This design was run with modified .lib files in place of the original ASAP7 PDK's. Gate delays, capacitances and power were changed (see the excerpt below), so these are not the results of the original ASAP7. The PDK's .lef, .gds and wire RC files are unchanged.

## src/rtl/rr_arbiter_x4.sv

```systemverilog
// ---------------------------------------------------------------------------
// rr_arbiter_x4
//   Round-robin arbiter that shares one resource among four requesters.
//   Priority rotates after each release: the releasing owner becomes the
//   lowest-priority requester for the search done in the same cycle.
//   Ownership is bounded to MAX_HOLD consecutive cycles so nobody starves.
//   All outputs are registered.
//
// Parameters
//   MAX_HOLD : max consecutive cycles one owner keeps the grant (>= 1)
//   CNT_W    : hold-counter width, 2**CNT_W must exceed MAX_HOLD
//
// Ports
//   clk    in   1  rising-edge clock
//   reset  in   1  synchronous, active-high reset
//   req    in   4  request lines, req[i]=1 -> requester i wants the resource
//   grant  out  4  one-hot grant, 4'b0000 when idle
//   gnt_id out  2  binary index of the owner, 0 when idle
//   busy   out  1  high while grant is non-zero
// ---------------------------------------------------------------------------
module rr_arbiter_x4 #(
  parameter int MAX_HOLD = 4,
  parameter int CNT_W    = 3
) (
  input  logic       clk,
  input  logic       reset,
  input  logic [3:0] req,
  output logic [3:0] grant,
  output logic [1:0] gnt_id,
  output logic       busy
);

  localparam logic [0:0] ST_IDLE  = 1'b0;
  localparam logic [0:0] ST_GRANT = 1'b1;

  localparam logic [CNT_W-1:0] HOLD_MAX = CNT_W'(MAX_HOLD);
  localparam logic [CNT_W-1:0] HOLD_ONE = CNT_W'(1);

  logic [0:0]       state_q,    state_d;
  logic [1:0]       ptr_q,      ptr_d;
  logic [CNT_W-1:0] hold_cnt_q, hold_cnt_d;
  logic [3:0]       grant_q,    grant_d;
  logic [1:0]       gnt_id_q,   gnt_id_d;
  logic             busy_q,     busy_d;

  // Working values of the combinational next-state logic.
  logic [2:0] search_s;
  logic [1:0] owner_s;
  logic [1:0] next_ptr_s;
  logic       release_s;

  // Search req starting at index ptr, wrapping 3->0.
  // Result is {found, index}; the smallest offset from ptr wins.
  function automatic logic [2:0] rr_search(input logic [3:0] r, input logic [1:0] p);
    logic [2:0] res;
    logic [1:0] idx;
    res = 3'b000;
    // Walk from the farthest offset down so the nearest hit overwrites last.
    for (int i = 3; i >= 0; i--) begin
      idx = p + 2'(i);
      if (r[idx]) begin
        res = {1'b1, idx};
      end else begin
        res = res;
      end
    end
    return res;
  endfunction

  // Next-state logic for ownership, rotation pointer, hold counter and outputs.
  always_comb begin
    state_d    = state_q;
    ptr_d      = ptr_q;
    hold_cnt_d = hold_cnt_q;
    grant_d    = grant_q;
    gnt_id_d   = gnt_id_q;
    busy_d     = busy_q;
    owner_s    = gnt_id_q;
    next_ptr_s = gnt_id_q + 2'd1;
    release_s  = 1'b0;
    search_s   = 3'b000;

    case (state_q)
      ST_IDLE: begin
        search_s = rr_search(req, ptr_q);
        if (search_s[2]) begin
          state_d    = ST_GRANT;
          grant_d    = 4'b0001 << search_s[1:0];
          gnt_id_d   = search_s[1:0];
          busy_d     = 1'b1;
          hold_cnt_d = HOLD_ONE;
        end else begin
          grant_d    = 4'b0000;
          gnt_id_d   = 2'd0;
          busy_d     = 1'b0;
          hold_cnt_d = {CNT_W{1'b0}};
        end
      end

      ST_GRANT: begin
        release_s = (req[owner_s] == 1'b0) || (hold_cnt_q == HOLD_MAX);
        if (release_s) begin
          // Releasing owner becomes lowest priority for this very search,
          // so a lone requester hitting the hold limit is simply re-granted.
          ptr_d    = next_ptr_s;
          search_s = rr_search(req, next_ptr_s);
          if (search_s[2]) begin
            state_d    = ST_GRANT;
            grant_d    = 4'b0001 << search_s[1:0];
            gnt_id_d   = search_s[1:0];
            busy_d     = 1'b1;
            hold_cnt_d = HOLD_ONE;
          end else begin
            state_d    = ST_IDLE;
            grant_d    = 4'b0000;
            gnt_id_d   = 2'd0;
            busy_d     = 1'b0;
            hold_cnt_d = {CNT_W{1'b0}};
          end
        end else begin
          hold_cnt_d = hold_cnt_q + HOLD_ONE;
        end
      end

      default: begin
        state_d    = ST_IDLE;
        ptr_d      = 2'd0;
        hold_cnt_d = {CNT_W{1'b0}};
        grant_d    = 4'b0000;
        gnt_id_d   = 2'd0;
        busy_d     = 1'b0;
      end
    endcase
  end

  // State and output registers with synchronous reset.
  always_ff @(posedge clk) begin
    if (reset) begin
      state_q    <= ST_IDLE;
      ptr_q      <= 2'd0;
      hold_cnt_q <= {CNT_W{1'b0}};
      grant_q    <= 4'b0000;
      gnt_id_q   <= 2'd0;
      busy_q     <= 1'b0;
    end else begin
      state_q    <= state_d;
      ptr_q      <= ptr_d;
      hold_cnt_q <= hold_cnt_d;
      grant_q    <= grant_d;
      gnt_id_q   <= gnt_id_d;
      busy_q     <= busy_d;
    end
  end

  assign grant  = grant_q;
  assign gnt_id = gnt_id_q;
  assign busy   = busy_q;

endmodule

```

## config.mk

```make
export PLATFORM = asap7
export DESIGN_NAME = rr_arbiter_x4
export DESIGN_NICKNAME = d
export VERILOG_FILES = /design/src/rtl/rr_arbiter_x4.sv
export SDC_FILE = /design/constraint.sdc
export NUM_CORES = 1
export LEC_CHECK = 0
export BUFFER_PORTS_ARGS = -buffer_cell BUFx2_ASAP7_75t_R
export CORE_MARGIN = 1
export CORE_UTILIZATION = 56
export CORNER = TC
export DETAILED_ROUTE_END_ITERATION = 10
export GPL_ROUTABILITY_DRIVEN = 0
export GPL_TIMING_DRIVEN = 0
export PLACE_DENSITY = 0.79
export SLEW_MARGIN = 0
export SYNTH_ARGS = -nofsm -noshare
export SYNTH_HDL_FRONTEND = slang
export SYNTH_SLANG_ARGS = --single-unit
export TC_NLDM_LIB_FILES = /design/modified/asap7sc7p5t_AO_RVT_TT_nldm_211120.lib /design/modified/asap7sc7p5t_INVBUF_RVT_TT_nldm_220122.lib /design/modified/asap7sc7p5t_OA_RVT_TT_nldm_211120.lib /design/modified/asap7sc7p5t_SIMPLE_RVT_TT_nldm_211120.lib /design/modified/asap7sc7p5t_SEQ_RVT_TT_nldm_220123.lib
```

## constraint.sdc

```tcl
# times in ps, capacitances in fF
create_clock -name clk -period 363 [get_ports clk]
set_input_delay 54.45 -clock clk [delete_from_list [all_inputs] [get_ports clk]]
set_output_delay 54.45 -clock clk [all_outputs]
set_load 1 [all_outputs]
```

## asap7_excerpts/config.mk

```make
# Some lines of asap7/config.mk
# The design's config.mk overrides what is set with ?=.
export DONT_USE_CELLS          = *x1p*_ASAP7* *xp*_ASAP7*
export DONT_USE_CELLS          += SDF* ICG*
export PLACE_DENSITY ?= 0.60
export MIN_ROUTING_LAYER       ?= M2
export MIN_CLK_ROUTING_LAYER   ?= M4
export MAX_ROUTING_LAYER       ?= M7
```

## asap7_excerpts/tech.lef

```lef
# Some lines of asap7/lef/asap7_tech_1x_201209.lef
LAYER M1
  TYPE ROUTING ;
  DIRECTION VERTICAL ;
  PITCH 0.036 ;
  WIDTH 0.018 ;
END M1
LAYER M2
  TYPE ROUTING ;
  DIRECTION HORIZONTAL ;
  WIDTH 0.018 ;
  PITCH 0.045 0.036 ;
END M2
LAYER M3
  TYPE ROUTING ;
  DIRECTION VERTICAL ;
  PITCH 0.036 ;
  WIDTH 0.018 ;
END M3
LAYER M4
  TYPE ROUTING ;
  DIRECTION HORIZONTAL ;
  PITCH 0.048 ;
  WIDTH 0.024 ;
END M4
LAYER M5
  TYPE ROUTING ;
  DIRECTION VERTICAL ;
  PITCH 0.048 ;
  WIDTH 0.024 ;
END M5
LAYER M6
  TYPE ROUTING ;
  DIRECTION HORIZONTAL ;
  PITCH 0.064 ;
  WIDTH 0.032 ;
END M6
LAYER M7
  TYPE ROUTING ;
  DIRECTION VERTICAL ;
  PITCH 0.064 ;
  WIDTH 0.032 ;
  TYPE ROUTING ;
  DIRECTION VERTICAL ;
END M7
# Some lines of asap7/lef/asap7sc7p5t_28_R_1x_220121a.lef
SITE asap7sc7p5t
  CLASS CORE ;
  SIZE 0.054 BY 0.270 ;
END asap7sc7p5t
```

## asap7_excerpts/setRC.tcl

```tcl
# Some lines of asap7/setRC.tcl
# Resistance in kohm and capacitance in fF, per um of wire. Final timing uses extracted values instead.
set_layer_rc -layer M2 -resistance 4.62311E-02 -capacitance 1.84542E-01
set_layer_rc -layer M3 -resistance 3.63251E-02 -capacitance 1.53955E-01
set_layer_rc -layer M4 -resistance 2.03083E-02 -capacitance 1.89434E-01
set_layer_rc -layer M5 -resistance 1.93005E-02 -capacitance 1.71593E-01
set_layer_rc -layer M6 -resistance 1.18619E-02 -capacitance 1.76146E-01
set_layer_rc -layer M7 -resistance 1.25311E-02 -capacitance 1.47030E-01
set_wire_rc -signal -resistance 3.23151E-02 -capacitance 1.73323E-01
set_wire_rc -clock -resistance 5.13971E-02 -capacitance 1.44549E-01
```

## asap7_excerpts/modified/cells.lib

```liberty
/* modified .lib (not the original values) */
/* An excerpt, not the whole library; the values are the modified ones that the flow read. Cells:
   for some kinds of gate, the type with the most instances after synthesis (run 1). It also covers
   part of the worst setup path after layout (run 1). Delay tables are given for some arcs of that
   path, cut to the rows and columns near its slews and loads. Where several tables fit an arc's
   edges, the slowest sets its delay; tables that set no delay on this path are left out. The other
   tables are samples, cut to their first index points. All files have the units and conditions of
   the first. Other cells, attributes and tables are omitted. */
/* /design/modified/asap7sc7p5t_AO_RVT_TT_nldm_211120.lib (modified) */
library (asap7sc7p5t_AO_RVT_TT_nldm_211120) {
  delay_model : table_lookup;
  capacitive_load_unit (1,ff);
  leakage_power_unit : "1pW";
  time_unit : "1ps";
  voltage_unit : "1V";
  nom_voltage : 0.7;
  lu_table_template (delay_template_7x7_x1) {
    variable_1 : input_net_transition;
    variable_2 : total_output_net_capacitance;
  }
  cell (AO21x1_ASAP7_75t_R) {
    area : 0.08748;
    leakage_power () {
      value : 117.693;
    }
    pin (Y) {
      direction : output;
      function : "(A1 * A2) + (B)";
      max_capacitance : 46.08;
    }
    pin (A1) {
      direction : input;
      capacitance : 0.489302;
      rise_capacitance : 0.489302;
      fall_capacitance : 0.481782;
    }
    pin (A2) {
      direction : input;
      capacitance : 0.501618;
      rise_capacitance : 0.501618;
      fall_capacitance : 0.501257;
    }
    pin (B) {
      direction : input;
      capacitance : 0.502249;
      rise_capacitance : 0.496769;
      fall_capacitance : 0.502249;
    }
  }
  cell (AO32x1_ASAP7_75t_R) {
    area : 0.11664;
    pin (Y) {
      direction : output;
      function : "(A1 * A2 * A3) + (B1 * B2)";
      max_capacitance : 46.08;
      timing () {
        related_pin : "B1";
        timing_sense : positive_unate;
        timing_type : combinational;
        when : "(A1 * A2 * !A3 * B2)";
        cell_rise (delay_template_7x7_x1) {
          index_1 ("10, 20");
          index_2 ("0.72, 1.44");
          values ( \
            "28.789, 33.4587", \
            "32.4415, 37.0709" \
          );
        }
      }
    }
    pin (A1) {
      direction : input;
      capacitance : 0.442111;
      rise_capacitance : 0.43869;
      fall_capacitance : 0.442111;
    }
    pin (A2) {
      direction : input;
      capacitance : 0.366847;
      rise_capacitance : 0.366847;
      fall_capacitance : 0.3636;
    }
    pin (A3) {
      direction : input;
      capacitance : 0.409488;
      rise_capacitance : 0.409488;
      fall_capacitance : 0.405725;
    }
    pin (B1) {
      direction : input;
      capacitance : 0.389885;
      rise_capacitance : 0.389885;
      fall_capacitance : 0.389873;
    }
    pin (B2) {
      direction : input;
      capacitance : 0.352997;
      rise_capacitance : 0.352997;
      fall_capacitance : 0.348017;
    }
  }
}
/* /design/modified/asap7sc7p5t_INVBUF_RVT_TT_nldm_220122.lib (modified) */
library (asap7sc7p5t_INVBUF_RVT_TT_nldm_211120) {
  lu_table_template (delay_template_7x7_x1) {
    variable_1 : input_net_transition;
    variable_2 : total_output_net_capacitance;
  }
  power_lut_template (power_template_7x7_x1) {
    variable_1 : input_transition_time;
    variable_2 : total_output_net_capacitance;
  }
  cell (BUFx3_ASAP7_75t_R) {
    area : 0.08748;
    leakage_power () {
      value : 98.2253;
    }
    pin (Y) {
      direction : output;
      function : "A";
      max_capacitance : 92.16;
      timing () {
        related_pin : "A";
        timing_sense : positive_unate;
        timing_type : combinational;
        cell_rise (delay_template_7x7_x1) {
          index_1 ("5, 10, 20, 40");
          index_2 ("1.44, 2.88");
          values ( \
            "21.0102, 24.3079", \
            "23.438, 26.7192", \
            "27.947, 31.1957", \
            "35.1091, 38.4545" \
          );
        }
      }
    }
    pin (A) {
      direction : input;
      capacitance : 0.692549;
      rise_capacitance : 0.692549;
      fall_capacitance : 0.692523;
    }
  }
  cell (INVx1_ASAP7_75t_R) {
    area : 0.04374;
    leakage_power () {
      value : 30.6953;
    }
    pin (Y) {
      direction : output;
      function : "!A";
      max_capacitance : 46.08;
      timing () {
        related_pin : "A";
        timing_sense : negative_unate;
        timing_type : combinational;
        cell_rise (delay_template_7x7_x1) {
          index_1 ("5, 10");
          index_2 ("0.72, 1.44");
          values ( \
            "6.21643, 8.85712", \
            "7.82942, 10.4543" \
          );
        }
      }
      internal_power () {
        related_pin : "A";
        rise_power (power_template_7x7_x1) {
          index_1 ("5, 10");
          index_2 ("0.72, 1.44");
          values ( \
            "0.12036, 0.123509", \
            "0.115075, 0.118046" \
          );
        }
      }
    }
    pin (A) {
      direction : input;
      capacitance : 0.619928;
      rise_capacitance : 0.619928;
      fall_capacitance : 0.619647;
    }
  }
}
/* /design/modified/asap7sc7p5t_OA_RVT_TT_nldm_211120.lib (modified) */
library (asap7sc7p5t_OA_RVT_TT_nldm_211120) {
  lu_table_template (delay_template_7x7_x1) {
    variable_1 : input_net_transition;
    variable_2 : total_output_net_capacitance;
  }
  power_lut_template (power_template_7x7_x1) {
    variable_1 : input_transition_time;
    variable_2 : total_output_net_capacitance;
  }
  cell (OA211x2_ASAP7_75t_R) {
    area : 0.11664;
    pin (Y) {
      direction : output;
      function : "(A1 * B * C) + (A2 * B * C)";
      max_capacitance : 92.16;
      timing () {
        related_pin : "B";
        timing_sense : positive_unate;
        timing_type : combinational;
        when : "(A1 * A2 * C)";
        cell_fall (delay_template_7x7_x1) {
          index_1 ("20, 40, 80");
          index_2 ("2.88, 5.76");
          values ( \
            "41.0679, 47.051", \
            "48.079, 54.1094", \
            "61.1361, 67.1414" \
          );
        }
      }
    }
    pin (A1) {
      direction : input;
      capacitance : 0.644281;
      rise_capacitance : 0.637722;
      fall_capacitance : 0.644281;
    }
    pin (A2) {
      direction : input;
      capacitance : 0.682319;
      rise_capacitance : 0.681979;
      fall_capacitance : 0.682319;
    }
    pin (B) {
      direction : input;
      capacitance : 0.519832;
      rise_capacitance : 0.519832;
      fall_capacitance : 0.511565;
    }
    pin (C) {
      direction : input;
      capacitance : 0.533879;
      rise_capacitance : 0.533879;
      fall_capacitance : 0.52253;
    }
  }
  cell (OA21x2_ASAP7_75t_R) {
    area : 0.10206;
    leakage_power () {
      value : 78.2417;
    }
    pin (Y) {
      direction : output;
      function : "(A1 * B) + (A2 * B)";
      max_capacitance : 92.16;
      internal_power () {
        related_pin : "B";
        when : "(!A1 * A2)";
        rise_power (power_template_7x7_x1) {
          index_1 ("5, 10, 20");
          index_2 ("1.44, 2.88");
          values ( \
            "0.226554, 0.237502", \
            "0.221724, 0.232342", \
            "0.216266, 0.221182" \
          );
        }
      }
    }
    pin (A1) {
      direction : input;
      capacitance : 0.732183;
      rise_capacitance : 0.722231;
      fall_capacitance : 0.732183;
    }
    pin (A2) {
      direction : input;
      capacitance : 0.772056;
      rise_capacitance : 0.77078;
      fall_capacitance : 0.772056;
    }
    pin (B) {
      direction : input;
      capacitance : 0.755903;
      rise_capacitance : 0.755903;
      fall_capacitance : 0.745947;
    }
  }
}
/* /design/modified/asap7sc7p5t_SIMPLE_RVT_TT_nldm_211120.lib (modified) */
library (asap7sc7p5t_SIMPLE_RVT_TT_nldm_211120) {
  lu_table_template (delay_template_7x7_x1) {
    variable_1 : input_net_transition;
    variable_2 : total_output_net_capacitance;
  }
  cell (AND2x2_ASAP7_75t_R) {
    area : 0.08748;
    leakage_power () {
      value : 85.378;
    }
    pin (Y) {
      direction : output;
      function : "(A * B)";
      max_capacitance : 92.16;
      timing () {
        related_pin : "B";
        timing_sense : positive_unate;
        timing_type : combinational;
        cell_rise (delay_template_7x7_x1) {
          index_1 ("20, 40, 80, 160");
          index_2 ("1.44, 2.88, 5.76");
          values ( \
            "18.5494, 21.3051, 26.1477", \
            "22.4729, 25.296, 30.1943", \
            "27.6625, 30.5163, 35.4521", \
            "34.485, 37.4958, 42.4637" \
          );
        }
      }
    }
    pin (A) {
      direction : input;
      capacitance : 0.63799;
      rise_capacitance : 0.63799;
      fall_capacitance : 0.620536;
    }
    pin (B) {
      direction : input;
      capacitance : 0.694745;
      rise_capacitance : 0.694353;
      fall_capacitance : 0.694745;
    }
  }
  cell (NAND2x1_ASAP7_75t_R) {
    area : 0.08748;
    leakage_power () {
      value : 54.7413;
    }
    pin (Y) {
      direction : output;
      function : "(!A) + (!B)";
      max_capacitance : 46.08;
    }
    pin (A) {
      direction : input;
      capacitance : 0.960478;
      rise_capacitance : 0.960478;
      fall_capacitance : 0.925352;
    }
    pin (B) {
      direction : input;
      capacitance : 0.960621;
      rise_capacitance : 0.959178;
      fall_capacitance : 0.960621;
    }
  }
  cell (NAND2x2_ASAP7_75t_R) {
    area : 0.1458;
    pin (Y) {
      direction : output;
      function : "(!A) + (!B)";
      max_capacitance : 92.16;
      timing () {
        related_pin : "A";
        timing_sense : negative_unate;
        timing_type : combinational;
        cell_fall (delay_template_7x7_x1) {
          index_1 ("10, 20, 40");
          index_2 ("1.44, 2.88");
          values ( \
            "10.8612, 13.5122", \
            "13.0498, 16.1625", \
            "16.2073, 20.0658" \
          );
        }
      }
    }
    pin (A) {
      direction : input;
      capacitance : 1.86439;
      rise_capacitance : 1.86439;
      fall_capacitance : 1.79211;
    }
    pin (B) {
      direction : input;
      capacitance : 1.97833;
      rise_capacitance : 1.977;
      fall_capacitance : 1.97833;
    }
  }
  cell (NOR3x1_ASAP7_75t_R) {
    area : 0.16038;
    leakage_power () {
      value : 74.9488;
    }
    pin (Y) {
      direction : output;
      function : "(!A * !B * !C)";
      max_capacitance : 46.08;
      timing () {
        related_pin : "A";
        timing_sense : negative_unate;
        timing_type : combinational;
        cell_rise (delay_template_7x7_x1) {
          index_1 ("20, 40, 80");
          index_2 ("1.44, 2.88, 5.76, 11.52");
          values ( \
            "14.6299, 19.7786, 30.0124, 50.1989", \
            "18.2575, 24.8241, 35.4047, 55.7242", \
            "23.0503, 31.6153, 45.3696, 66.7346" \
          );
        }
      }
    }
    pin (A) {
      direction : input;
      capacitance : 1.51322;
      rise_capacitance : 1.51322;
      fall_capacitance : 1.50967;
    }
    pin (B) {
      direction : input;
      capacitance : 1.46994;
      rise_capacitance : 1.41102;
      fall_capacitance : 1.46994;
    }
    pin (C) {
      direction : input;
      capacitance : 1.42048;
      rise_capacitance : 1.35533;
      fall_capacitance : 1.42048;
    }
  }
  cell (OR3x1_ASAP7_75t_R) {
    area : 0.08748;
    leakage_power () {
      value : 81.9928;
    }
    pin (Y) {
      direction : output;
      function : "(A) + (B) + (C)";
      max_capacitance : 46.08;
      timing () {
        related_pin : "A";
        timing_sense : positive_unate;
        timing_type : combinational;
        cell_rise (delay_template_7x7_x1) {
          index_1 ("5, 10, 20");
          index_2 ("0.72, 1.44");
          values ( \
            "10.5107, 12.9284", \
            "11.8345, 14.2476", \
            "14.1058, 16.5247" \
          );
        }
      }
    }
    pin (A) {
      direction : input;
      capacitance : 0.697981;
      rise_capacitance : 0.697981;
      fall_capacitance : 0.695506;
    }
    pin (B) {
      direction : input;
      capacitance : 0.652613;
      rise_capacitance : 0.639257;
      fall_capacitance : 0.652613;
    }
    pin (C) {
      direction : input;
      capacitance : 0.652951;
      rise_capacitance : 0.638348;
      fall_capacitance : 0.652951;
    }
  }
  cell (XNOR2x2_ASAP7_75t_R) {
    area : 0.16038;
    leakage_power () {
      value : 203.422;
    }
    pin (Y) {
      direction : output;
      function : "(A * B) + (!A * !B)";
      max_capacitance : 92.16;
      timing () {
        related_pin : "A";
        timing_sense : positive_unate;
        timing_type : combinational;
        when : "B";
        cell_rise (delay_template_7x7_x1) {
          index_1 ("5, 10, 20");
          index_2 ("1.44, 2.88");
          values ( \
            "22.791, 26.6373", \
            "23.9926, 27.8385", \
            "26.3324, 30.1655" \
          );
        }
      }
    }
    pin (A) {
      direction : input;
      capacitance : 0.894843;
      rise_capacitance : 0.890922;
      fall_capacitance : 0.894843;
    }
    pin (B) {
      direction : input;
      capacitance : 0.86512;
      rise_capacitance : 0.86512;
      fall_capacitance : 0.768908;
    }
  }
}
/* /design/modified/asap7sc7p5t_SEQ_RVT_TT_nldm_220123.lib (modified) */
library (asap7sc7p5t_SEQ_RVT_TT_nldm_220123) {
  lu_table_template (delay_template_7x7) {
    variable_1 : input_net_transition;
    variable_2 : total_output_net_capacitance;
  }
  power_lut_template (passive_power_template_7x1) {
    variable_1 : input_transition_time;
  }
  cell (DFFHQNx1_ASAP7_75t_R) {
    area : 0.2916;
    leakage_power () {
      value : 112.571;
    }
    pin (QN) {
      direction : output;
      function : "IQN";
      max_capacitance : 46.08;
      timing () {
        related_pin : "CLK";
        timing_sense : non_unate;
        timing_type : rising_edge;
        cell_rise (delay_template_7x7) {
          index_1 ("10, 20, 40");
          index_2 ("1.44, 2.88");
          values ( \
            "58.3038, 66.9563", \
            "61.8568, 70.5084", \
            "67.7461, 76.4039" \
          );
        }
      }
    }
    pin (CLK) {
      direction : input;
      capacitance : 0.612409;
      rise_capacitance : 0.612062;
      fall_capacitance : 0.612409;
      internal_power () {
        when : "(!D * !QN)";
        fall_power (passive_power_template_7x1) {
          index_1 ("5, 10");
          values ( \
            "0.447593, 0.444916" \
          );
        }
      }
    }
    pin (D) {
      direction : input;
      capacitance : 0.72088;
      rise_capacitance : 0.72088;
      fall_capacitance : 0.716861;
    }
    ff (IQN,IQNN) {
      clocked_on : "CLK";
      next_state : "!D";
    }
  }
}
```

# results with the modified .lib
# The excerpt's cells in the synthesized netlist (run 1)
[synth_cells_by_type]
columns = ["lib_cell", "count", "area_um2"]
rows = [
  ["INVx1", 14, 0.612],
  ["DFFHQNx1", 13, 3.791],
  ["OA21x2", 7, 0.714],
  ["AND2x2", 7, 0.612],
  ["OA211x2", 6, 0.700],
  ["AO21x1", 6, 0.525],
  ["NAND2x1", 6, 0.525],
  ["AO32x1", 4, 0.467],
  ["BUFx3", 2, 0.175],
  ["OR3x1", 2, 0.175],
  ["NOR3x1", 1, 0.160],
  ["XNOR2x2", 1, 0.160],
  ["NAND2x2", 1, 0.146],
  ["other types (17)", 29, 3.922],
  ["total", 99, 12.685],
]

# Cell delays on the worst setup path of the routed design (run 1)
# Extracted parasitics: loads include the wires, and delays are computed at the effective capacitance, not at the whole load.
[layout_path_start]
path_type = "register to register"
launch_clk_at_ps = 62.2
[layout_arcs]
columns = ["lib_cell", "pins", "edges", "input_wire_delay_ps", "input_transition_ps", "fanout", "load_cap_fF", "arc_delay_ps"]
rows = [
  ["DFFHQNx1", "CLK -> QN", "rise -> rise", 0.0, 36.2, 2, 2.53, 73.1],
  ["BUFx6f", "A -> Y", "rise -> rise", 0.2, 37.7, 10, 11.05, 41.6],
  ["NAND2x2", "A -> Y", "rise -> fall", 0.4, 29.4, 2, 2.45, 16.9],
  ["OA211x2", "B -> Y", "fall -> fall", 0.1, 22.9, 3, 3.58, 43.4],
  ["NOR3x1", "A -> Y", "fall -> rise", 0.2, 21.5, 7, 5.50, 29.3],
  ["AND2x2", "B -> Y", "rise -> rise", 0.3, 50.5, 4, 2.55, 25.9],
  ["AO32x1", "B1 -> Y", "rise -> rise", 0.1, 13.7, 1, 0.78, 30.5],
  ["BUFx3", "A -> Y", "rise -> rise", 0.1, 16.6, 1, 0.78, 24.9],
]
[layout_capture]
t_arrival_ps = 349.5
required_ps = 417.7
path_slack_ps = 68.2

# results with the modified .lib
==> flow_summary.ini, run 1 <==
[status]
status = finished clean

[sta]
setup_viol_count_final = 0
final-hold-violation-count = 0
slew_headroom = 0.793
final_min_period_over_clock_period = 0.812
maxSlewViolCount = 0
max_slew.worst_pin.slew_ps = 66.1
rsz0062_at_grt = false
fin_skew_ps = 5.23
fmaxAchievable_mhz = 3390
final_period_minus_worst_setup_slack_ps = 295
timing.setup.tns_ps = 0

[synth]
syn-instance-count = 99
synth_top_cell_by_area = DFFHQNx1_ASAP7_75t_R
synth.distinct_cells = 30
synth.net_count = 105
seq_total_area_yosys = 0.299
yosys_warnings = 1
synth_top_flop_cell = DFFHQNx1_ASAP7_75t_R
synth_seq_cells = 13
netlist.area_leader.share = 0.299
post_synthesis_instance_area_sq_um = 12.7
synth.area.top_cells = DFFHQNx1_ASAP7_75t_R, OA21x2_ASAP7_75t_R, OA211x2_ASAP7_75t_R, AND2x2_ASAP7_75t_R, INVx1_ASAP7_75t_R
synth-async-reset-ratio = 0
synth_area_per_cell_sq_um = 0.128

[global_route]
first_global_vias = 930
grt_first_pass_wirelength_um = 372
overflow = 0
gr-usage-m4 = 0.0337
global_route.usage.m3 = 0.136
global_route.usage.total = 0.0669
grt_use_m2 = 0.136
grt_start_max_net_pins = 11
top_usage_layer = M3

[critical_path]
slowest_delay_ps = 73
cp_data_required_time_ps = 418
critical_path.reg2reg.startpoint = gnt_id[1]
reg2reg_to = grant[0]
crit_path_top_delay_cell = DFFHQNx1_ASAP7_75t_R
timing.critical_path.buf_inv = 2
cp_max_fo = 10
cp_data_arrival_time_ps = 349
critPathCaptureType = register
criticalPathCategory = register to register
cp_cell_sequence = BUFx6f, NAND2x2, OA211x2, NOR3x1, AND2x2, AO32x1, BUFx3
timing.critical_path.max_delay_family = compound AO/OA/AOI/OAI gates
setup.reg_to_reg.worst_slack_ps = 68
worst_setup_path_start_kind = register
timing.reg2reg.worst_path_depth = 7

[floorplan]
chipWidth_um = 6.76
full_die_area_sq_um = 45.7
io_pins = 13
dieHeight_um = 6.76
floorplan.core_area_sq_um = 21.6
placementRows = 17
starting_density = 0.588

[cts]
cts.hold.buffers_added = 0
clk_latency_ps = 63
cts_inserted_buffers = 3
tritoncts_clock_tree = built
cts_root_buffer = BUFx2_ASAP7_75t_R
clock-sinks = 13
clock_tree.buffer_depth = 2
clkSlewWorstSetupHoldPaths_ps = 36
cts_post_setup_buffers_inserted = 0
post_cts_resized = 0
number_of_levels_in_the_clock_h_tree = 1

[drt]
routed-wl-m4_um = 13
detail_route.wl_per_cell_um = 1.45
drtAntennaViolNets = 0
drt_first_pass_iters = 2
route.detailed.vias_per_inst = 6.13
m3_wirelength_um = 108
first_iter_violations = 24
num_vias = 913
m2Wirelength_um = 86
drc_violation_count_after_routing = 0
wl_um = 216

[worst_hold_path]
hold_path_end = gnt_id[1]
worst_min_delay_path_category = primary input to register
min_path_cells = 3
worstHoldStart = reset

[layout]
num-nets-final = 122
post-route-cell-area_sq_um = 14.8
ant_diodes = 0
area_growth_syn_to_layout_pct = 16.8
layout-drive-gt1-share = 0.426
n_fill_cell = 117
mostFrequentLayoutCells = BUFx2_ASAP7_75t_R, INVx1_ASAP7_75t_R, DFFHQNx1_ASAP7_75t_R, AND2x2_ASAP7_75t_R, OA21x2_ASAP7_75t_R
layout_commonest_cell = BUFx2_ASAP7_75t_R

[power_and_ir_drop]
pwr_density_cell_mw_per_mm2 = 8650
p_leak_nw = 6.57
vdd_drop_max_mv = 3.43

[placed_design]
dpl_cell_area_sq_um = 14.5
dp_hpwl_um = 173
port_buffers = 11

[job]
maxCapViolCount = 0
-- where the power goes --
group	internal [mW]	switching (mW)	total (mW)
clock network	0.0116	0.0161	0.0277
registers	0.0389	0.00442	0.0433
logic	0.0306	0.0264	0.0571
total	0.0811	0.0470	0.128
-- cells by family after synthesis --
kind of cell           count (synthesis)  share of synthesized area
AND/OR/NAND/NOR                       24                      0.183
AO/OA/AOI/OAI                         40                      0.403
buffers and inverters                 20                     0.0897
XOR/XNOR                               2                     0.0253
flip-flops                            13                      0.299
-- state kept, by name, summed over array words and instances (netlist names) --
name and count:
grant 4, busy 1, state_q 1, gnt_id 2, hold_cnt_q 3, ptr_q 2
-- through the flow --
step | hold slack (ps) | util | setup slack, ps | instances | power (mW)
6_report | 26.7 | 0.687 | 68.2 | 149 | 0.128
5_1_grt | 23.1 | 0.687 | 59.1 | 149 | 0.133
4_1_cts | 3.32 | 0.684 | 67.8 | 148 | 0.128
3_5_place_dp | 73.0 | 0.671 | 66.9 | 144 | 0.102
3_3_place_gp | 72.4 | 0.671 | 69.7 | 144 | 0.101
2_1_floorplan | 51.3 | - | 82.2 | 99 | 0.0913
-- metal layers --
metal,vias up,part of all wire
M1,389,-
M2,477,0.40
M3,35,0.50
M4,12,0.060
M5,0,0.037
M6,0,0
M7,-,0
-- worst max-delay path by stage --
| stage | start | endpoint | slack, ps | cells past startpoint |
|---|---|---|---|---|
| 3_3_place_gp | gnt_id[1] | grant[0] | 70 | 7 |
| 6_report | gnt_id[1] | grant[0] | 68 | 7 |
| 2_1_floorplan | gnt_id[1] | grant[0] | 82 | 7 |
| 3_5_place_dp | gnt_id[1] | grant[0] | 67 | 7 |
| 4_1_cts | gnt_id[1] | grant[0] | 68 | 7 |
| 5_1_grt | gnt_id[1] | grant[0] | 59 | 7 |
-- worst min-delay path, delay by kind of cell --
| kind | cells | cell delay, ps |
|---|---|---|
| AOI/OAI and AO/OA | 1 | 12 |
| buffers and inverters | 2 | 43 |
-- Yosys cell counts, types with 2 or more instances --
| master | n |
|---|---|
| AOI211x1_ASAP7_75t_R | 3 |
| OA211x2_ASAP7_75t_R | 6 |
| DFFHQNx1_ASAP7_75t_R | 13 |
| OR3x1_ASAP7_75t_R | 2 |
| AND3x1_ASAP7_75t_R | 4 |
| AO31x2_ASAP7_75t_R | 2 |
| AO32x1_ASAP7_75t_R | 4 |
| BUFx3_ASAP7_75t_R | 2 |
| INVx1_ASAP7_75t_R | 14 |
| OA21x2_ASAP7_75t_R | 7 |
| NAND2x1_ASAP7_75t_R | 6 |
| AO221x1_ASAP7_75t_R | 4 |
| AO21x1_ASAP7_75t_R | 6 |
| AND2x2_ASAP7_75t_R | 7 |
| AOI21x1_ASAP7_75t_R | 2 |
| OAI21x1_ASAP7_75t_R | 3 |
-- layout make-up --
type | instances | area [sq um] | area share
plain buffers | 4 | 0.394 | 0.0266
clock buffers | 3 | 0.219 | 0.0148
clock inverters | 1 | 0.0437 | 0.00295
inverters | 16 | 0.744 | 0.0502
multi-input cells | 66 | 7.76 | 0.524
flip-flops and latches | 13 | 3.79 | 0.256
well taps | 34 | 0.991 | 0.0669
repair buffers | 12 | 0.875 | 0.0591
No activity file was read; power rests on OpenSTA's default activity.
==> inputs of run 2 (changes only) <==
--- a/config.mk
+++ b/config.mk
@@ -7,12 +7,12 @@
 export LEC_CHECK = 0
 export BUFFER_PORTS_ARGS = -buffer_cell BUFx2_ASAP7_75t_R
 export CORE_MARGIN = 1
-export CORE_UTILIZATION = 56
+export CORE_UTILIZATION = 51
 export CORNER = TC
 export DETAILED_ROUTE_END_ITERATION = 10
 export GPL_ROUTABILITY_DRIVEN = 0
 export GPL_TIMING_DRIVEN = 0
-export PLACE_DENSITY = 0.79
+export PLACE_DENSITY = 0.76
 export SLEW_MARGIN = 0
 export SYNTH_ARGS = -nofsm -noshare
 export SYNTH_HDL_FRONTEND = slang
==> constraint.sdc (replaced) <==
# times in ps, capacitances in fF
create_clock -name clk -period 250 [get_ports clk]
set_input_delay 37.5 -clock clk [delete_from_list [all_inputs] [get_ports clk]]
set_output_delay 37.5 -clock clk [all_outputs]
set_load 1 [all_outputs]
# results with the modified .lib
==> run 2 against run 1 <==
The flow now finishes with violations (setup timing). Non-clock buffer count is 7 higher. Clock skew hardly changed. Via count is 9.6% higher. Worst hold slack worse by 18 ps. Final cell count is 6.0% higher. Global-route usage is 0.54 points lower. Wire length is 7.9% higher. Clock power is 59% higher. Largest cell class unchanged.
==> flow_summary.ini, run 2 (synthesized netlist as in run 1, its figures left out) <==
[status]
status = finished with violations
failed_checks = setup timing

[layout]
area_growth_syn_to_layout_pct = 26.0
layout_commonest_cell = BUFx2_ASAP7_75t_R
layout-drive-gt1-share = 0.484
largest_register_ff_count = 4
mostFrequentLayoutCells = BUFx2_ASAP7_75t_R, INVx1_ASAP7_75t_R, DFFHQNx1_ASAP7_75t_R, OA21x2_ASAP7_75t_R
ant_diodes = 0
finish.cell_count_without_fillers = 158
num-nets-final = 129

[job]
maxCapViolCount = 0

[placed_design]
dpl.cell_count = 146
port_buffers = 11
dp_hpwl_um = 176

[cts]
clkSlewWorstSetupHoldPaths_ps = 42
clock_tree.buffer_depth = 2
tritoncts_clock_tree = built
clk_latency_ps = 64
cts_root_buffer = BUFx2_ASAP7_75t_R
cts_inserted_buffers = 3
number_of_levels_in_the_clock_h_tree = 1
clock-sinks = 13

[floorplan]
dieHeight_um = 6.99
floorplan.core_area_sq_um = 23.9
starting_density = 0.531
placementRows = 18
full_die_area_sq_um = 48.8
io_pins = 13
chipWidth_um = 6.99

[power_and_ir_drop]
p_leak_nw = 7.53
vdd_drop_max_mv = 4.50
pwr_density_cell_mw_per_mm2 = 12900

[global_route]
top_usage_layer = M2
gr-usage-m4 = 0.0219
grt_first_pass_wirelength_um = 400
first_global_vias = 970
overflow = 0
global_route.usage.total = 0.0616
grt_start_max_net_pins = 10
global_route.usage.m3 = 0.128
grt_use_m2 = 0.134

[sta]
setup_viol_count_final = 12
slew_headroom = 0.787
fmaxAchievable_mhz = 3600
final_period_minus_worst_setup_slack_ps = 278
post-route-worst-setup-slack_ps = -28.0
fin_skew_ps = 5.20
max_slew.worst_pin.slew_ps = 68.2
timing.setup.tns_ps = -188
final_min_period_over_clock_period = 1.11
final-hold-violation-count = 0
maxSlewViolCount = 0
rsz0062_at_grt = true

[drt]
num_vias = 1001
route.detailed.vias_per_inst = 6.34
drc_violation_count_after_routing = 0
first_iter_violations = 22
drt_first_pass_iters = 2
drtAntennaViolNets = 0
wl_um = 233
detail_route.wl_per_cell_um = 1.47

[critical_path]
worst_setup_path_start_kind = register
setup.reg_to_reg.worst_slack_ps = -28
cp_max_fo = 5
critical_path.reg2reg.startpoint = gnt_id[1]
crit_path_top_delay_cell = DFFHQNx1_ASAP7_75t_R
cp_data_required_time_ps = 315
slowest_delay_ps = 76
cp_data_arrival_time_ps = 343
criticalPathCategory = register to register
cp_cell_sequence = BUFx6f, NAND2x2, OA211x2, OR3x2, BUFx6f, OA21x2, OA21x2
timing.critical_path.max_delay_family = compound AO/OA/AOI/OAI gates
timing.reg2reg.worst_path_depth = 7
critPathCaptureType = register
timing.critical_path.buf_inv = 2
reg2reg_to = grant[2]

[worst_hold_path]
worst_min_delay_path_category = primary input to register
worstHoldStart = reset
min_path_cells = 3
hold_path_end = gnt_id[1]
run 2: per-layer routing:
layer / share of wire / vias up / wire, um
M3: 0.50 / 53 / 117
M5: 0.021 / 0 / 5
M7: 0 / - / 0
M2: 0.39 / 534 / 90
M6: 0 / 0 / 0
M4: 0.082 / 12 / 19
M1: - / 402 / -
run 2: worst max path at each step:
stage	start	endpoint	slack, ps	cells past startpoint
2_1_floorplan	gnt_id[1]	grant[0]	-26	7
3_3_place_gp	gnt_id[1]	grant[0]	-37	7
3_5_place_dp	gnt_id[1]	grant[0]	-38	7
4_1_cts	gnt_id[1]	grant[2]	-27	7
5_1_grt	gnt_id[1]	grant[2]	-35	7
6_report	gnt_id[1]	grant[2]	-28	7
run 2: per-stage QoR:
| step | utilization | hold WS [ps] | worst slack (ps) | total power [mW] | instance area (sq um) |
|---|---|---|---|---|---|
| 4_1_cts | 0.662 | 7.31 | -27.5 | 0.204 | 15.8 |
| 5_1_grt | 0.669 | 7.89 | -35.3 | 0.213 | 16.0 |
| 6_report | 0.669 | 8.45 | -28.0 | 0.206 | 16.0 |
| 3_3_place_gp | 0.614 | 61.2 | -37.3 | 0.148 | 14.7 |
| 2_1_floorplan | - | 34.3 | -26.4 | 0.134 | 12.8 |
| 3_5_place_dp | 0.614 | 61.2 | -38.4 | 0.149 | 14.7 |
run 2: repair_timing:
action                                 in CTS  in global routing
resized for setup                           6                  3
gates cloned                                1                  0
endpoints found under the hold margin       1                  0
setup endpoints to repair                  13                 14
setup buffers                               6                  1
pin swaps                                   9                  5
hold buffers                                1                  0
run 2: cell type report:
class	instances	area, sq um
clock inverter	1	0.0729
multi-input combinational	66	7.96
timing repair buffer	20	1.76
fill	135	7.90
inverter	16	0.758
sequential	13	3.79
tap	36	1.05
clock buffer	3	0.219
buffer	3	0.365
run 2: worst reg2reg max path, delay by kind of cell, from the launching register on:
family,cells,stage delay (ps)
flip-flops,1,76
AND/OR/NAND/NOR,2,52
buffers and inverters,2,66
AO/OA/AOI/OAI,3,84
run 2: power breakdown:
group          internal [mW]  leakage, nW  total (mW)  switching (mW)
sequential            0.0564         1.44      0.0630         0.00662
clock                 0.0179        0.144      0.0440          0.0261
combinational         0.0563         5.95      0.0986          0.0422
total                  0.131         7.53       0.206          0.0750
==> inputs of run 3 (changes only) <==
--- a/config.mk
+++ b/config.mk
@@ -9,6 +9,7 @@
 export CORE_MARGIN = 1
 export CORE_UTILIZATION = 51
 export CORNER = TC
+export CTS_BUF_LIST = BUFx16f_ASAP7_75t_R
 export DETAILED_ROUTE_END_ITERATION = 10
 export GPL_ROUTABILITY_DRIVEN = 0
 export GPL_TIMING_DRIVEN = 0
# results with the modified .lib
==> run 3 against run 2 <==
The flow still finishes with violations (setup timing). Register-to-register slack better by 4 ps. Clock skew is 3.6 ps lower. Design area is 2.1% higher. Sequential power is 1% higher. Maximum frequency is 1.6% higher. Wire length is 1.7% higher. Worst setup slack better by 4.4 ps. Sequential share of layout area is 0.49 points lower. Clock power grew to 3.3 times the previous value. Count of clock-buffer cells in the layout stayed put.
==> flow_summary.ini, run 3 (synthesized netlist as in run 1, its figures left out) <==
[power_and_ir_drop]
p_leak_nw = 7.78
total_power_mw = 0.301
vdd_drop_max_mv = 9.80
pwr_density_cell_mw_per_mm2 = 18500

[cts]
cts.hold.buffers_added = 0
clock-sinks = 13
number_of_levels_in_the_clock_h_tree = 1
cts_root_buffer = BUFx16f_ASAP7_75t_R
tritoncts_clock_tree = built
clkSlewWorstSetupHoldPaths_ps = 13
cts_inserted_buffers = 3
clk_latency_ps = 50
clock_tree.buffer_depth = 2

[sta]
slew_headroom = 0.796
maxSlewViolCount = 0
fmaxAchievable_mhz = 3660
hold_ws_ps = 6.95
final_period_minus_worst_setup_slack_ps = 274
setup_viol_count_final = 8
max_slew.worst_pin.slew_ps = 65.4
final_min_period_over_clock_period = 1.09
rsz0062_at_grt = true
final-hold-violation-count = 0
post-route-worst-setup-slack_ps = -23.6
fin_skew_ps = 1.64

[layout]
mostFrequentLayoutCells = INVx1_ASAP7_75t_R, DFFHQNx1_ASAP7_75t_R, BUFx2_ASAP7_75t_R, AND2x2_ASAP7_75t_R, OA21x2_ASAP7_75t_R
area_growth_syn_to_layout_pct = 28.6
layout_commonest_cell = INVx1_ASAP7_75t_R
ant_diodes = 0
num-nets-final = 126
largest_register_ff_count = 4
n_fill_cell = 138
layout-drive-gt1-share = 0.462

[status]
status = finished with violations
failed_checks = setup timing

[floorplan]
floorplan.core_area_sq_um = 23.9
chipWidth_um = 6.99
starting_density = 0.531
io_pins = 13
dieHeight_um = 6.99
placementRows = 18
full_die_area_sq_um = 48.8

[global_route]
global_route.usage.total = 0.0632
first_global_vias = 955
grt_start_max_net_pins = 10
grt_first_pass_wirelength_um = 408
overflow = 0

[critical_path]
reg2reg_to = grant[2]
crit_path_start = gnt_id[1]
worst_setup_path_start_kind = register
cp_data_arrival_time_ps = 319
cp_max_fo = 8
timing.critical_path.max_delay_family = compound AO/OA/AOI/OAI gates
setup.reg_to_reg.worst_slack_ps = -24
cp_cell_sequence = BUFx6f, NAND2x2, OA211x2, OR3x2, BUFx6f, OA21x2, OA21x2
slowest_delay_ps = 64
cp-endpoint = grant[2]
cp_data_required_time_ps = 296
timing.reg2reg.worst_path_depth = 7
worst-path-stages = 7
timing.critical_path.buf_inv = 2
criticalPathCategory = register to register
critPathCaptureType = register
crit_path_top_delay_cell = DFFHQNx1_ASAP7_75t_R
critical_path.reg2reg.startpoint = gnt_id[1]

[drt]
drc_violation_count_after_routing = 0
wl_um = 237
drtAntennaViolNets = 0
route.detailed.vias_per_inst = 6.40
num_vias = 992
drt_first_pass_iters = 4
first_iter_violations = 16
detail_route.wl_per_cell_um = 1.53

[placed_design]
port_buffers = 11
dp_slack_ps = -38.4
dp_hpwl_um = 176

[job]
maxCapViolCount = 0

[worst_hold_path]
worst_min_delay_path_category = primary input to register
run 3: per-stage QoR:
step | TNS [ps] | area (sq um) | cells | util
5_1_grt | -197 | 16.3 | 155 | 0.683
4_1_cts | -116 | 16.1 | 153 | 0.673
6_report | -122 | 16.3 | 155 | 0.683
3_5_place_dp | -156 | 14.7 | 146 | 0.614
2_1_floorplan | -58.0 | 12.8 | 99 | -
3_3_place_gp | -140 | 14.7 | 146 | 0.614
run 3: worst min path at each step:
stage / to / depth (start not counted) / start / slack (ps)
2_1_floorplan: gnt_id[1] / 1 / reset / 34
3_3_place_gp: gnt_id[1] / 2 / reset / 61
3_5_place_dp: gnt_id[1] / 2 / reset / 61
4_1_cts: gnt_id[1] / 2 / reset / 7
5_1_grt: gnt_id[1] / 2 / reset / 6
6_report: gnt_id[1] / 2 / reset / 7
run 3: power by group:
| part | internal (mW) | switching [mW] | total (mW) | leakage [nW] |
|---|---|---|---|---|
| Combinational | 0.0518 | 0.0415 | 0.0933 | 5.56 |
| Clock | 0.110 | 0.0344 | 0.144 | 0.783 |
| Sequential | 0.0573 | 0.00632 | 0.0636 | 1.44 |
run 3: cell type report:
class	count	area [sq um]	area share
inverters	16	0.744	0.0456
clock inverters	1	0.0729	0.00447
well taps	36	1.05	0.0643
repair buffers	17	1.50	0.0920
clock buffers	3	0.962	0.0590
flip-flops and latches	13	3.79	0.232
multi-input cells	66	7.89	0.483
plain buffers	3	0.306	0.0188
run 3: worst reg2reg max path: stages (launching register included):
cell	delay (ps)
DFFHQNx1_ASAP7_75t_R	64
BUFx6f_ASAP7_75t_R	39
NAND2x2_ASAP7_75t_R	17
OA211x2_ASAP7_75t_R	46
OR3x2_ASAP7_75t_R	36
BUFx6f_ASAP7_75t_R	29
OA21x2_ASAP7_75t_R	23
OA21x2_ASAP7_75t_R	16
run 3: per-layer routing:
| layer | wire length [um] | share of wire | GRT usage | up-vias |
|---|---|---|---|---|
| M1 | - | - | - | 396 |
| M2 | 86 | 0.36 | 0.137 | 522 |
| M3 | 124 | 0.52 | 0.136 | 65 |
| M4 | 23 | 0.097 | 0.0202 | 9 |
| M5 | 4 | 0.017 | 0.0129 | 0 |
| M6 | 0 | 0 | 0 | 0 |
| M7 | 0 | 0 | 0 | - |
run 3: timing repair:
| action | 4_1_cts | 5_1_grt |
|---|---|---|
| setup buffers | 4 | 2 |
| gates resized for setup | 0 | 2 |
| hold endpoints to repair | 0 | 0 |
| setup endpoints to repair | 9 | 11 |
| pin swaps | 6 | 1 |
| cloned | 0 | 0 |
